<file path="src/rtl/clock_reset_sequencer.sv">
// Clock/reset sequencer for the PLL and clock-buffer subsystem.
// Holds the shared PLL in reset, waits for every PLL to lock and stay locked,
// then releases the domain resets one at a time. A lost lock or a lock timeout
// retries the sequence. After MAX_RETRIES consecutive failures it halts until
// software requests a restart.
// Ports:
//   clk_600m            sequencer clock
//   rst_n               asynchronous active-low reset
//   pll_locked_async_i  raw PLL lock flags (asynchronous)
//   sw_restart_i        single-cycle restart request
//   pll_areset_o        PLL reset, active high
//   domain_rst_n_o      per-domain resets, active low (index 0 released first)
//   all_ready_o         high only in RUN
//   fault_halt_o        high only in HALT
//   seq_state_o         current state encoding
//   retry_count_o       consecutive failed attempts
//   lock_loss_count_o   lock losses seen in RUN, saturating
module clock_reset_sequencer #(
   parameter int unsigned NUM_PLL        = 4,
   parameter int unsigned NUM_DOM        = 4,
   parameter int unsigned ARESET_CYCLES  = 64,
   parameter int unsigned LOCK_TIMEOUT   = 65535,
   parameter int unsigned SETTLE_CYCLES  = 1024,
   parameter int unsigned STAGGER_CYCLES = 32,
   parameter int unsigned MAX_RETRIES    = 3
) (
   input  logic               clk_600m,
   input  logic               rst_n,
   input  logic [NUM_PLL-1:0] pll_locked_async_i,
   input  logic               sw_restart_i,
   output logic               pll_areset_o,
   output logic [NUM_DOM-1:0] domain_rst_n_o,
   output logic               all_ready_o,
   output logic               fault_halt_o,
   output logic [2:0]         seq_state_o,
   output logic [3:0]         retry_count_o,
   output logic [7:0]         lock_loss_count_o
);

   localparam int unsigned CNT_W   = 16;
   localparam int unsigned ST_W    = 3;
   localparam int unsigned RETRY_W = 4;
   localparam int unsigned LOSS_W  = 8;

   typedef enum logic [ST_W-1:0] {
      PLL_RST   = 3'd0,
      WAIT_LOCK = 3'd1,
      SETTLE    = 3'd2,
      RELEASE   = 3'd3,
      RUN       = 3'd4,
      FAULT     = 3'd5,
      HALT      = 3'd6
   } state_e;

   state_e               state_q, state_d;
   logic [CNT_W-1:0]     cnt_q, cnt_d;
   logic [RETRY_W-1:0]   retry_q, retry_d;
   logic [LOSS_W-1:0]    loss_q, loss_d;
   logic [NUM_PLL-1:0]   sync1_q, sync2_q;
   logic                 pll_areset_q, pll_areset_d;
   logic [NUM_DOM-1:0]   dom_q, dom_d;
   logic                 all_ready_q, all_ready_d;
   logic                 fault_halt_q, fault_halt_d;
   logic [ST_W-1:0]      seq_state_q, seq_state_d;

   logic                 locked_all;
   logic                 stagger_done;
   logic [NUM_DOM-1:0]   dom_thermo_next;

   assign locked_all      = &sync2_q;
   assign stagger_done    = (cnt_q == CNT_W'(STAGGER_CYCLES - 1));
   // Thermometer step: shifts in one more released domain from index 0 upward.
   assign dom_thermo_next = (dom_q << 1) | NUM_DOM'(1);

   // State, counters, lock synchronizer and registered outputs.
   always_ff @(posedge clk_600m or negedge rst_n) begin
      if (!rst_n) begin
         state_q      <= PLL_RST;
         cnt_q        <= '0;
         retry_q      <= '0;
         loss_q       <= '0;
         sync1_q      <= '0;
         sync2_q      <= '0;
         pll_areset_q <= 1'b1;
         dom_q        <= '0;
         all_ready_q  <= 1'b0;
         fault_halt_q <= 1'b0;
         seq_state_q  <= '0;
      end else begin
         state_q      <= state_d;
         cnt_q        <= cnt_d;
         retry_q      <= retry_d;
         loss_q       <= loss_d;
         sync1_q      <= pll_locked_async_i;
         sync2_q      <= sync1_q;
         pll_areset_q <= pll_areset_d;
         dom_q        <= dom_d;
         all_ready_q  <= all_ready_d;
         fault_halt_q <= fault_halt_d;
         seq_state_q  <= seq_state_d;
      end
   end

   // Next-state and counter logic; sw_restart overrides everything.
   always_comb begin
      state_d = state_q;
      cnt_d   = cnt_q + CNT_W'(1);
      retry_d = retry_q;
      loss_d  = loss_q;
      case (state_q)
         PLL_RST: begin
            if (cnt_q == CNT_W'(ARESET_CYCLES - 1)) begin
               state_d = WAIT_LOCK;
               cnt_d   = '0;
            end
         end
         WAIT_LOCK: begin
            if (locked_all) begin
               state_d = SETTLE;
               cnt_d   = '0;
            end else if (cnt_q == CNT_W'(LOCK_TIMEOUT - 1)) begin
               state_d = FAULT;
               cnt_d   = '0;
               retry_d = retry_q + RETRY_W'(1);
            end
         end
         SETTLE: begin
            if (!locked_all) begin
               // A glitch during settle just restarts the lock wait.
               state_d = WAIT_LOCK;
               cnt_d   = '0;
            end else if (cnt_q == CNT_W'(SETTLE_CYCLES - 1)) begin
               cnt_d = '0;
               if (NUM_DOM == 1) begin
                  state_d = RUN;
                  retry_d = '0;
               end else begin
                  state_d = RELEASE;
               end
            end
         end
         RELEASE: begin
            if (!locked_all) begin
               state_d = FAULT;
               cnt_d   = '0;
               retry_d = retry_q + RETRY_W'(1);
            end else if (stagger_done) begin
               cnt_d = '0;
               if (&dom_thermo_next) begin
                  state_d = RUN;
                  retry_d = '0;
               end
            end
         end
         RUN: begin
            cnt_d = '0;
            if (!locked_all) begin
               state_d = FAULT;
               retry_d = retry_q + RETRY_W'(1);
               if (loss_q != '1) loss_d = loss_q + LOSS_W'(1);
            end
         end
         FAULT: begin
            cnt_d   = '0;
            state_d = (retry_q == RETRY_W'(MAX_RETRIES)) ? HALT : PLL_RST;
         end
         HALT: begin
            cnt_d = '0;
         end
         default: begin
            state_d = PLL_RST;
            cnt_d   = '0;
         end
      endcase
      if (sw_restart_i) begin
         state_d = PLL_RST;
         cnt_d   = '0;
         retry_d = '0;
         loss_d  = loss_q;
      end
   end

   // Output values for the edge that moves into state_d.
   always_comb begin
      pll_areset_d = (state_d == PLL_RST) || (state_d == FAULT) || (state_d == HALT);
      all_ready_d  = (state_d == RUN);
      fault_halt_d = (state_d == HALT);
      seq_state_d  = ST_W'(state_d);
      dom_d        = dom_q;
      if (!((state_d == RELEASE) || (state_d == RUN))) begin
         dom_d = '0;
      end else if (state_q == SETTLE) begin
         dom_d = NUM_DOM'(1);
      end else if ((state_q == RELEASE) && stagger_done) begin
         dom_d = dom_thermo_next;
      end
   end

   assign pll_areset_o      = pll_areset_q;
   assign domain_rst_n_o    = dom_q;
   assign all_ready_o       = all_ready_q;
   assign fault_halt_o      = fault_halt_q;
   assign seq_state_o       = seq_state_q;
   assign retry_count_o     = retry_q;
   assign lock_loss_count_o = loss_q;

endmodule

</file>
<file path="config.mk">
export PLATFORM = asap7
export DESIGN_NAME = clock_reset_sequencer
export DESIGN_NICKNAME = d
export VERILOG_FILES = /design/src/rtl/clock_reset_sequencer.sv
export SDC_FILE = /design/constraint.sdc
export NUM_CORES = 1
export LEC_CHECK = 0
export BUFFER_PORTS_ARGS = -buffer_cell BUFx2_ASAP7_75t_R
export CAP_MARGIN = 10
export CORE_UTILIZATION = 59
export CORNER = BC
export DETAILED_ROUTE_END_ITERATION = 8
export PLACE_DENSITY = 0.89
export SLEW_MARGIN = 20
export SYNTH_ARGS = -nofsm -noshare
export SYNTH_HDL_FRONTEND = slang
export SYNTH_SLANG_ARGS = --single-unit
</file>
<file path="constraint.sdc">
# times in ps, capacitances in fF
create_clock -name clk_600m -period 343 [get_ports clk_600m]
set_input_delay 51.45 -clock clk_600m [delete_from_list [all_inputs] [get_ports clk_600m]]
set_output_delay 51.45 -clock clk_600m [all_outputs]
set_load 1 [all_outputs]
</file>
==> results of run 1 <==
==> final cells by class <==
class / count / area (um^2)
clock buffers: 7 / 0.612
tie cells: 46 / 2.01
well taps: 58 / 1.69
multi-input cells: 164 / 17.4
clock inverters: 1 / 0.102
repair buffers: 28 / 2.04
inverters: 34 / 1.50
flip-flops and latches: 46 / 17.4
fillers: 333 / 18.9
==> Yosys cell counts <==
cell,n,area share [%]
NAND3x1,2,0.87
AO21x1,9,2.1
BUFx6f,2,0.79
TIEHIx1,1,0.12
OR5x1,5,1.6
OA211x2,7,2.2
XNOR2x2,5,2.2
OR4x1,3,0.83
INVx2,1,0.16
AND3x1,17,4.0
OA21x2,2,0.55
INVx1,33,3.9
OR3x4,2,0.71
AO22x1,5,1.8
NOR2x1,17,4.0
AOI21x1,1,0.32
AND2x4,2,0.79
AO31x2,1,0.63
XOR2x2,4,1.7
AND2x2,16,3.8
AO32x1,2,0.63
AND4x1,7,1.9
BUFx2,4,0.79
OR2x2,9,2.1
AND4x2,1,0.32
OR2x4,1,0.32
NAND2x1,13,3.1
OAI21x1,5,1.6
NOR3x1,7,3.0
DFFASRHQNx1,46,47
AND5x1,5,1.6
OR4x2,4,1.3
OR3x1,11,2.6
AOI211x1,1,0.47
==> cell families (layout without fill, tap and decap cells) <==
kind of cell,count (synthesis),in the layout
DFF,46,46
buffers and inverters,40,70
AOI/OAI and AO/OA,33,33
other,1,46
and+or+nand+nor,122,122
xor gates and xnor gates,9,9
==> layer usage <==
layer	vias to the layer above	GRT usage, %	wire length, um
M7	-	0	0
M6	0	0	0
M5	0	2.37	18
M4	27	2.48	60
M3	171	17.0	328
M2	1395	16.4	210
M1	963	-	-
==> state kept, by name, summed over array words and instances, names as in the netlist <==
name and flops:
sync2_q 4, all_ready_o 1, domain_rst_n_o 4, lock_loss_count_o 8
cnt_q 16, retry_count_o 4, sync1_q 4, pll_areset_o 1
seq_state_o 3, fault_halt_o 1
==> worst paths after layout <==
check	startpoint	to	slack (ps)	depth (start not counted)
worst min register to register	sync1_q[2]	sync2_q[2]	32	1
min in group asynchronous	rst_n	sync1_q[3]	33	1
worst max-delay path	cnt_q[0]	cnt_q[15]	81	6
worst max register to register	cnt_q[0]	cnt_q[15]	81	6
max in group asynchronous	rst_n	pll_areset_o	252	1
worst min-delay path	pll_locked_async_i[2]	sync1_q[2]	6	1
==> power by group through the flow <==
stage                     sequential (uW)  clock [uW]  combinational (uW)
after floorplan                       144           0                21.8
final                                 140         105                30.2
after detailed placement              145           0                30.0
after CTS                             140         106                30.1
after global placement                144           0                29.7
after global routing                  141         111                32.3
==> stage by stage <==
stage,total power (uW),std cells
2_1_floorplan,166,296
3_3_place_gp,174,376
3_5_place_dp,175,376
4_1_cts,277,384
5_1_grt,285,384
6_report,276,384
==> worst max-delay path, cell delays in order, from the launching register on <==
cell	delay, ps
DFFASRHQNx1	62
OR4x2	42
OR4x2	42
OR4x2	40
OR3x1	26
XOR2x2	26
AND2x4	13
==> flow_metrics.env, run 1 <==
export IMPL_antenna_cells_inserted=0
export IMPL_relSlewSlack_pct=53.9
export IMPL_timing_final_crit_period_ps=262
export IMPL_cp_arrival_ps=294
export IMPL_final_max_slew_viol_count=0
export IMPL_number_of_setup_violations_in_the_final_report=0
export IMPL_pwr_density_cell_mw_per_mm2=6450
export IMPL_grt_setup_unrepaired="false"
export IMPL_worstSetupEndpointType="flip-flop"
export IMPL_final_setup_tns_ps=0
export IMPL_clk_root_buffer_cell="BUFx2"
export IMPL_place_congestion=0.547
export IMPL_core_um2=61.7
export IMPL_clk_latency_ps=42
export IMPL_postSynthAreaPerCell_um2=0.147
export IMPL_cts_htree_levels=2
export IMPL_dominant_combinational_cell_family_by_area_after_synthesis="simple AND/OR/NAND/NOR gates"
export IMPL_floorplan_die_width_um=9.91
export IMPL_setup_worst_path_class="reg2reg"
export IMPL_placement_cell_area_um2=42.1
export IMPL_cts_hold_fix_buffers=0
export IMPL_timing_final_hold_violations=0
export IMPL_pre_cts_ws_ps=83.9
export IMPL_groute_usage_overall_pct=7.85
export IMPL_synth_adder_area_share_pct=0
export IMPL_finalClockSkew_ps=4.43
export IMPL_synth_compound_gate_area_share_pct=10.3
export IMPL_irDropWorstVdd_mv=1.44
export IMPL_drt_initial_drc_count=31
export IMPL_synth_ff_latch_count=46
export IMPL_port_buffer_count=28
export IMPL_drt_total_wl_um=616
export IMPL_post_cts_setup_buffers=0
export IMPL_power_internal_uw=185
export IMPL_holdWs_ps=5.79
export IMPL_drive_gt1_share_pct=27.9
export IMPL_die_h_um=9.91
export IMPL_switching_pwr_uw=90.7
export IMPL_timing_critical_path_fanout_max=7
export IMPL_synth_simple_gate_area_share_pct=32.9
export IMPL_grt_ovfl_total=0
export IMPL_final_cell_area_um2=42.8
export IMPL_cts_inserted_buffers=5
export IMPL_synthesis_instances=251
export IMPL_starting_density_of_the_core_pct=59.9
export IMPL_period_share_pct=76.3
export IMPL_synth_sequential_area_ratio_pct=47.2
export IMPL_largest_net_degree_at_the_start_of_global_routing=47
export IMPL_drt_wirelength_per_cell_um=1.60
export IMPL_cts_num_sinks=46
export IMPL_timing_worst_slew_pin_value_ps=147
export IMPL_cts_tree="built"
export IMPL_startpoint_type="flip-flop"
export IMPL_final_antenna_net_count=0
export IMPL_seq_power_share_pct=50.9
export IMPL_netlist_area_um2=37.0
export IMPL_wire_length_of_the_first_global_routing_pass_um=1000
export IMPL_hold_path_class="in2reg"
export IMPL_max_freq_mhz=3820
export IMPL_post_route_drc_count=0
export IMPL_clock_power_share_pct=38.2
export IMPL_drv_cap=0
export IMPL_leakage_uw=0.0210
export IMPL_flow_area_growth_from_synthesis_pct=15.8
export IMPL_p_sw_share_pct=32.9
export IMPL_cts_repair_resized=0
export IMPL_yosys_warnings=1
export IMPL_worst_endpoint_required_ps=375
export IMPL_post_synth_num_cell_types=34
export IMPL_clockBufferDepth=2
export IMPL_hpwlAfterDp_um=465
export IMPL_cts_reportedPaths_clkPinSlew_ps=30
export IMPL_vias_per_cell=6.66
export IMPL_first_global_vias=2343
export IMPL_most_common_layout_cells="DFFASRHQNx1, TIEHIx1, BUFx2"
export IMPL_finish_net_count=332
export IMPL_die_area_um2=98.3
export IMPL_detailroute_via_count=2556
export IMPL_io_pin_count=29
export IMPL_yosys_area_share_xor_xnor_pct=3.91
export IMPL_finalWorstSetupSlack_ps=81.3
export IMPL_comb_power_share_pct=11.0
export IMPL_final_util_pct=69.3
export IMPL_rows=29
export IMPL_status="complete, no violations"
export IMPL_dr_pass1_iters=4
No activity file was read; power rests on OpenSTA's default activity.
==> inputs of run 2 (changes only) <==
CORE_UTILIZATION = 53   (was 59)
PLACE_DENSITY = 0.85   (was 0.89)
clock period = 233 ps   (was 343 ps; I/O delays follow)
==> flow_metrics.env, run 2 (synthesis gave the netlist of run 1 again) <==
export IMPL_timing_critical_path_fanout_max=5
export IMPL_grt_ovfl_total=0
export IMPL_wire_length_of_the_first_global_routing_pass_um=1060
export IMPL_cts_num_sinks=46
export IMPL_drive_gt1_share_pct=35.8
export IMPL_period_share_pct=99.5
export IMPL_worstSetupEndpointType="flip-flop"
export IMPL_finish_net_count=369
export IMPL_max_freq_mhz=4320
export IMPL_startpoint_type="flip-flop"
export IMPL_timing_final_crit_period_ps=232
export IMPL_cts_htree_levels=2
export IMPL_cts_reportedPaths_clkPinSlew_ps=30
export IMPL_drt_initial_drc_count=55
export IMPL_post_route_drc_count=0
export IMPL_die_area_um2=107
export IMPL_core_um2=67.4
export IMPL_clk_latency_ps=41
export IMPL_setup_worst_path_class="reg2reg"
export IMPL_routed_wl_m4_um=46
export IMPL_first_global_vias=2451
export IMPL_cp_arrival_ps=259
export IMPL_number_of_setup_violations_in_the_final_report=0
export IMPL_top_layer="M5"
export IMPL_groute_usage_overall_pct=7.46
export IMPL_worst_r2r_path_depth=6
export IMPL_floorplan_die_width_um=10.4
export IMPL_antenna_cells_inserted=0
export IMPL_finalWorstSetupSlack_ps=1.25
export IMPL_largest_net_degree_at_the_start_of_global_routing=29
export IMPL_pre_cts_ws_ps=4.74
export IMPL_irDropWorstVdd_mv=3.15
export IMPL_port_buffer_count=28
export IMPL_cts_tree="built"
export IMPL_cts_inserted_buffers=5
export IMPL_detailroute_via_count=2610
export IMPL_most_common_layout_cells="DFFASRHQNx1, TIEHIx1, BUFx2"
export IMPL_drt_wirelength_per_cell_um=1.52
export IMPL_clk_root_buffer_cell="BUFx2"
export IMPL_timing_worst_slew_pin_value_ps=92.9
export IMPL_route_m3_wl_um=331
export IMPL_starting_density_of_the_core_pct=54.9
export IMPL_largest_register_ffs=16
export IMPL_flow_area_growth_from_synthesis_pct=24.6
export IMPL_clockBufferDepth=2
export IMPL_hold_path_class="in2async"
export IMPL_final_cell_area_um2=46.1
export IMPL_grt_setup_unrepaired="true"
export IMPL_wire_length_on_m2_um=243
export IMPL_finalClockSkew_ps=4.05
export IMPL_worst_endpoint_required_ps=261
export IMPL_placement_cell_area_um2=44.2
export IMPL_max_flop_register="cnt_q"
export IMPL_final_max_slew_viol_count=0
export IMPL_hpwlAfterDp_um=503
export IMPL_status="complete, no violations"
export IMPL_final_antenna_net_count=0
export IMPL_leakage_uw=0.0255
export IMPL_place_congestion=0.542
export IMPL_timing_final_hold_violations=0
export IMPL_rows=30
export IMPL_drt_total_wl_um=642
export IMPL_vias_per_cell=6.17
export IMPL_num_fill_cells=379
export IMPL_relSlewSlack_pct=71.0
export IMPL_io_pin_count=29
export IMPL_dr_pass1_iters=3
export IMPL_pwr_density_cell_mw_per_mm2=8570
export IMPL_drv_cap=0
export IMPL_die_h_um=10.4
## run 2: timing repair
item,4_1_cts,5_1_grt
hold buffers,4,4
endpoints found under the hold margin,4,4
pin swaps,1,5
endpoints found under the setup margin,4,16
setup buffers,2,4
gates resized for setup,0,1
## run 2: path summary, 6_finish.rpt
check,end,start,slack [ps]
worst min-delay path,sync1_q[2],rst_n,0.9
worst max-delay path,domain_rst_n_o[0],cnt_q[1],1
min in group clk_600m,sync1_q[0],pll_locked_async_i[0],13
worst min register to register,sync2_q[0],sync1_q[0],32
max in group asynchronous,cnt_q[7],rst_n,173
worst max register to register,domain_rst_n_o[0],cnt_q[1],1
## run 2: area by class of cell
cell class                      count  area [um^2]  area share [%]
Tap cell                           60         1.75            3.80
Clock buffer                        6        0.437           0.950
Clock inverter                      2        0.160           0.348
Multi-Input combinational cell    164         17.5            38.1
Timing Repair Buffer               65         5.22            11.3
Sequential cell                    46         17.4            37.9
Inverter                           34         1.50            3.26
Tie cell                           46         2.01            4.37
## run 2: through the flow
stage | cells | utilization [%] | hold slack [ps] | setup TNS (ps) | total power (uW)
final | 423 | 68.4 | 0.853 | 0 | 395
after global routing | 423 | 68.4 | 0.402 | -11.9 | 407
after CTS | 415 | 67.2 | 0.574 | 0 | 395
after detailed placement | 401 | 65.6 | 31.1 | 0 | 261
after global placement | 401 | 65.6 | 31.1 | 0 | 260
after floorplan | 296 | - | 9.16 | -93.3 | 244
## run 2: worst max-delay path: stages (launching register included)
cell and delay (ps):
DFFASRHQNx1 53, OR5x1 45, OR2x2 24, OR5x1 38, AND3x2 20, AOI21x1 14
OA211x2 22
## run 2: metal layers
| metal | track usage (%) | vias up |
|---|---|---|
| M1 | - | 1036 |
| M2 | 16.3 | 1421 |
| M3 | 15.7 | 130 |
| M4 | 2.01 | 23 |
| M5 | 2.28 | 0 |
| M6 | 0 | 0 |
| M7 | 0 | - |
## run 2: power breakdown
group          total [uW]  internal [uW]  switching (uW)
logic                54.5           23.8            30.7
registers             205            197            7.64
clock network         135           40.1            95.0
total                 395            261             133
==> inputs of run 3 (changes only) <==
--- a/config.mk
+++ b/config.mk
@@ -11,5 +11,5 @@
 export CORNER = BC
 export DETAILED_ROUTE_END_ITERATION = 8
-export PLACE_DENSITY = 0.85
+export PLACE_DENSITY_LB_ADDON = 0.2
 export SLEW_MARGIN = 20
 export SYNTH_ARGS = -nofsm -noshare
==> constraint.sdc (replaced) <==
# times in ps, capacitances in fF
create_clock -name clk_600m -period 233 [get_ports clk_600m]
set_input_delay 11.65 -clock clk_600m [delete_from_list [all_inputs] [get_ports clk_600m]]
set_output_delay 11.65 -clock clk_600m [all_outputs]
set_load 1 [all_outputs]
==> flow_metrics.env, run 3 (synthesis gave the netlist of run 1 again) <==
export IMPL_worst_r2r_setup_slack_ps=2
export IMPL_p_sw_share_pct=35.9
export IMPL_worstSetupEndpointType="flip-flop"
export IMPL_grt_ovfl_total=0
export IMPL_worstHoldStart="sw_restart_i"
export IMPL_cts_inserted_buffers=5
export IMPL_gr_usage_m3_pct=17.2
export IMPL_timing_final_hold_violations=0
export IMPL_setup_worst_path_class="reg2reg"
export IMPL_hold_path_class="in2reg"
export IMPL_num_fill_cells=353
export IMPL_final_max_slew_viol_count=0
export IMPL_finalWorstSetupSlack_ps=2.19
export IMPL_worst_endpoint_required_ps=262
export IMPL_place_congestion=0.533
export IMPL_clock_power_share_pct=36.1
export IMPL_cts_htree_levels=2
export IMPL_status="complete, no violations"
export IMPL_irDropWorstVdd_mv=3.51
export IMPL_clk_latency_ps=43
export IMPL_dr_pass1_iters=3
export IMPL_grt_setup_unrepaired="true"
export IMPL_number_of_setup_violations_in_the_final_report=0
export IMPL_global_route_usage_m2_pct=17.3
export IMPL_drt_wirelength_per_cell_um=1.60
export IMPL_largest_register_ffs=16
export IMPL_worst_r2r_path_depth=6
export IMPL_detailroute_via_count=2783
export IMPL_r2r_end="domain_rst_n_o[2]"
export IMPL_finalClockSkew_ps=4.48
export IMPL_post_route_drc_count=0
export IMPL_clk_root_buffer_cell="BUFx2"
export IMPL_final_util_pct=70.4
export IMPL_starting_density_of_the_core_pct=54.9
export IMPL_min_delay_path_depth=4
export IMPL_wire_length_of_the_first_global_routing_pass_um=1120
export IMPL_cp_arrival_ps=260
export IMPL_timing_final_crit_period_ps=231
export IMPL_relSlewSlack_pct=68.6
export IMPL_largest_net_degree_at_the_start_of_global_routing=34
export IMPL_timing_worst_slew_pin_value_ps=101
export IMPL_drt_initial_drc_count=61
export IMPL_max_freq_mhz=4330
export IMPL_die_area_um2=107
export IMPL_hpwlAfterDp_um=506
export IMPL_power_internal_uw=265
export IMPL_switching_pwr_uw=149
export IMPL_max_flop_register="cnt_q"
export IMPL_min_delay_worst_endpoint="seq_state_o[0]"
export IMPL_timing_critical_path_fanout_max=5
export IMPL_flow_area_growth_from_synthesis_pct=28.3
export IMPL_mostFrequentLayoutCell="BUFx2"
export IMPL_cts_num_sinks=46
export IMPL_clockBufferDepth=2
export IMPL_cts_reportedPaths_clkPinSlew_ps=34
export IMPL_pwr_density_cell_mw_per_mm2=8730
export IMPL_first_global_vias=2525
export IMPL_io_pin_count=29
export IMPL_globalRoute_busiestLayer="M2"
export IMPL_groute_usage_overall_pct=7.89
export IMPL_holdWs_ps=3.04
export IMPL_antenna_cells_inserted=0
export IMPL_cts_tree="built"
export IMPL_pre_cts_ws_ps=2.23
export IMPL_most_common_layout_cells="BUFx2, DFFASRHQNx1, TIEHIx1"
export IMPL_drt_total_wl_um=702
export IMPL_rows=30
export IMPL_finish_net_count=386
export IMPL_port_buffer_count=28
export IMPL_comb_power_share_pct=14.4
export IMPL_die_h_um=10.4
export IMPL_drive_gt1_share_pct=38.9
export IMPL_period_share_pct=99.1
export IMPL_startpoint_type="flip-flop"
export IMPL_floorplan_die_width_um=10.4
export IMPL_r2r_start="cnt_q[2]"
export IMPL_final_antenna_net_count=0
export IMPL_seq_power_share_pct=49.5
export IMPL_core_um2=67.4
export IMPL_leakage_uw=0.0268
export IMPL_gr_layer_usage_m4_pct=2.12
export IMPL_drv_cap=0
export IMPL_vias_per_cell=6.33
[run 3: final cells by class]
type	count	area, um^2	share of cell area, %
timing repair buffer	81	6.42	13.5
tap	60	1.75	3.69
clock inverter	3	0.292	0.615
sequential	46	17.4	36.8
multi-input combinational	165	17.7	37.2
clock buffer	5	0.365	0.769
inverter	34	1.50	3.17
tie	46	2.01	4.24
[run 3: worst max path at each step]
stage / start / to / slack, ps / cells past startpoint
after global placement: cnt_q[2] / cnt_q[13] / 4 / 6
after global routing: cnt_q[0] / cnt_q[15] / -2 / 6
final: cnt_q[2] / domain_rst_n_o[2] / 2 / 6
after floorplan: cnt_q[0] / cnt_q[15] / -16 / 6
after detailed placement: sync2_q[3] / domain_rst_n_o[2] / 2 / 6
after CTS: cnt_q[0] / domain_rst_n_o[2] / 0.1 / 6
[run 3: metal layers]
| metal | wire (um) | part of all wire (%) |
|---|---|---|
| M2 | 259 | 37 |
| M6 | 0 | 0 |
| M3 | 374 | 53 |
| M4 | 55 | 7.8 |
| M7 | 0 | 0 |
| M5 | 12 | 1.7 |
[run 3: what timing repair did]
action                                  in CTS  in global routing
hold endpoints to repair                    41                  0
pin swaps                                    0                 19
setup buffers                                1                  9
cloned                                       0                  1
endpoints found under the setup margin       7                 19
resized for setup                            1                  2
hold buffers                                22                  0
[run 3: power by group through the flow]
stage | Sequential [uW] | Clock (uW) | Combinational [uW]
after floorplan | 212 | 0 | 32.1
after global placement | 211 | 0 | 48.4
after detailed placement | 211 | 0 | 49.1
after CTS | 205 | 149 | 58.0
after global routing | 206 | 156 | 62.9
final | 205 | 149 | 59.7
[run 3: stage by stage]
| stage | instance area (um^2) | std cells | total power [uW] | TNS (ps) |
|---|---|---|---|---|
| 6_report | 47.4 | 440 | 414 | 0 |
| 3_5_place_dp | 44.0 | 399 | 260 | 0 |
| 5_1_grt | 47.4 | 440 | 425 | -7.44 |
| 4_1_cts | 46.4 | 430 | 412 | 0 |
| 3_3_place_gp | 44.0 | 399 | 260 | 0 |
| 2_1_floorplan | 38.9 | 296 | 244 | -93.3 |
[run 3: worst max-delay path, cell delays in order (launching register included)]
cell	delay [ps]
DFFASRHQNx1	53
OR5x1	41
BUFx3	18
OR5x1	31
OAI21x1	19
AND4x2	34
OA211x2	21
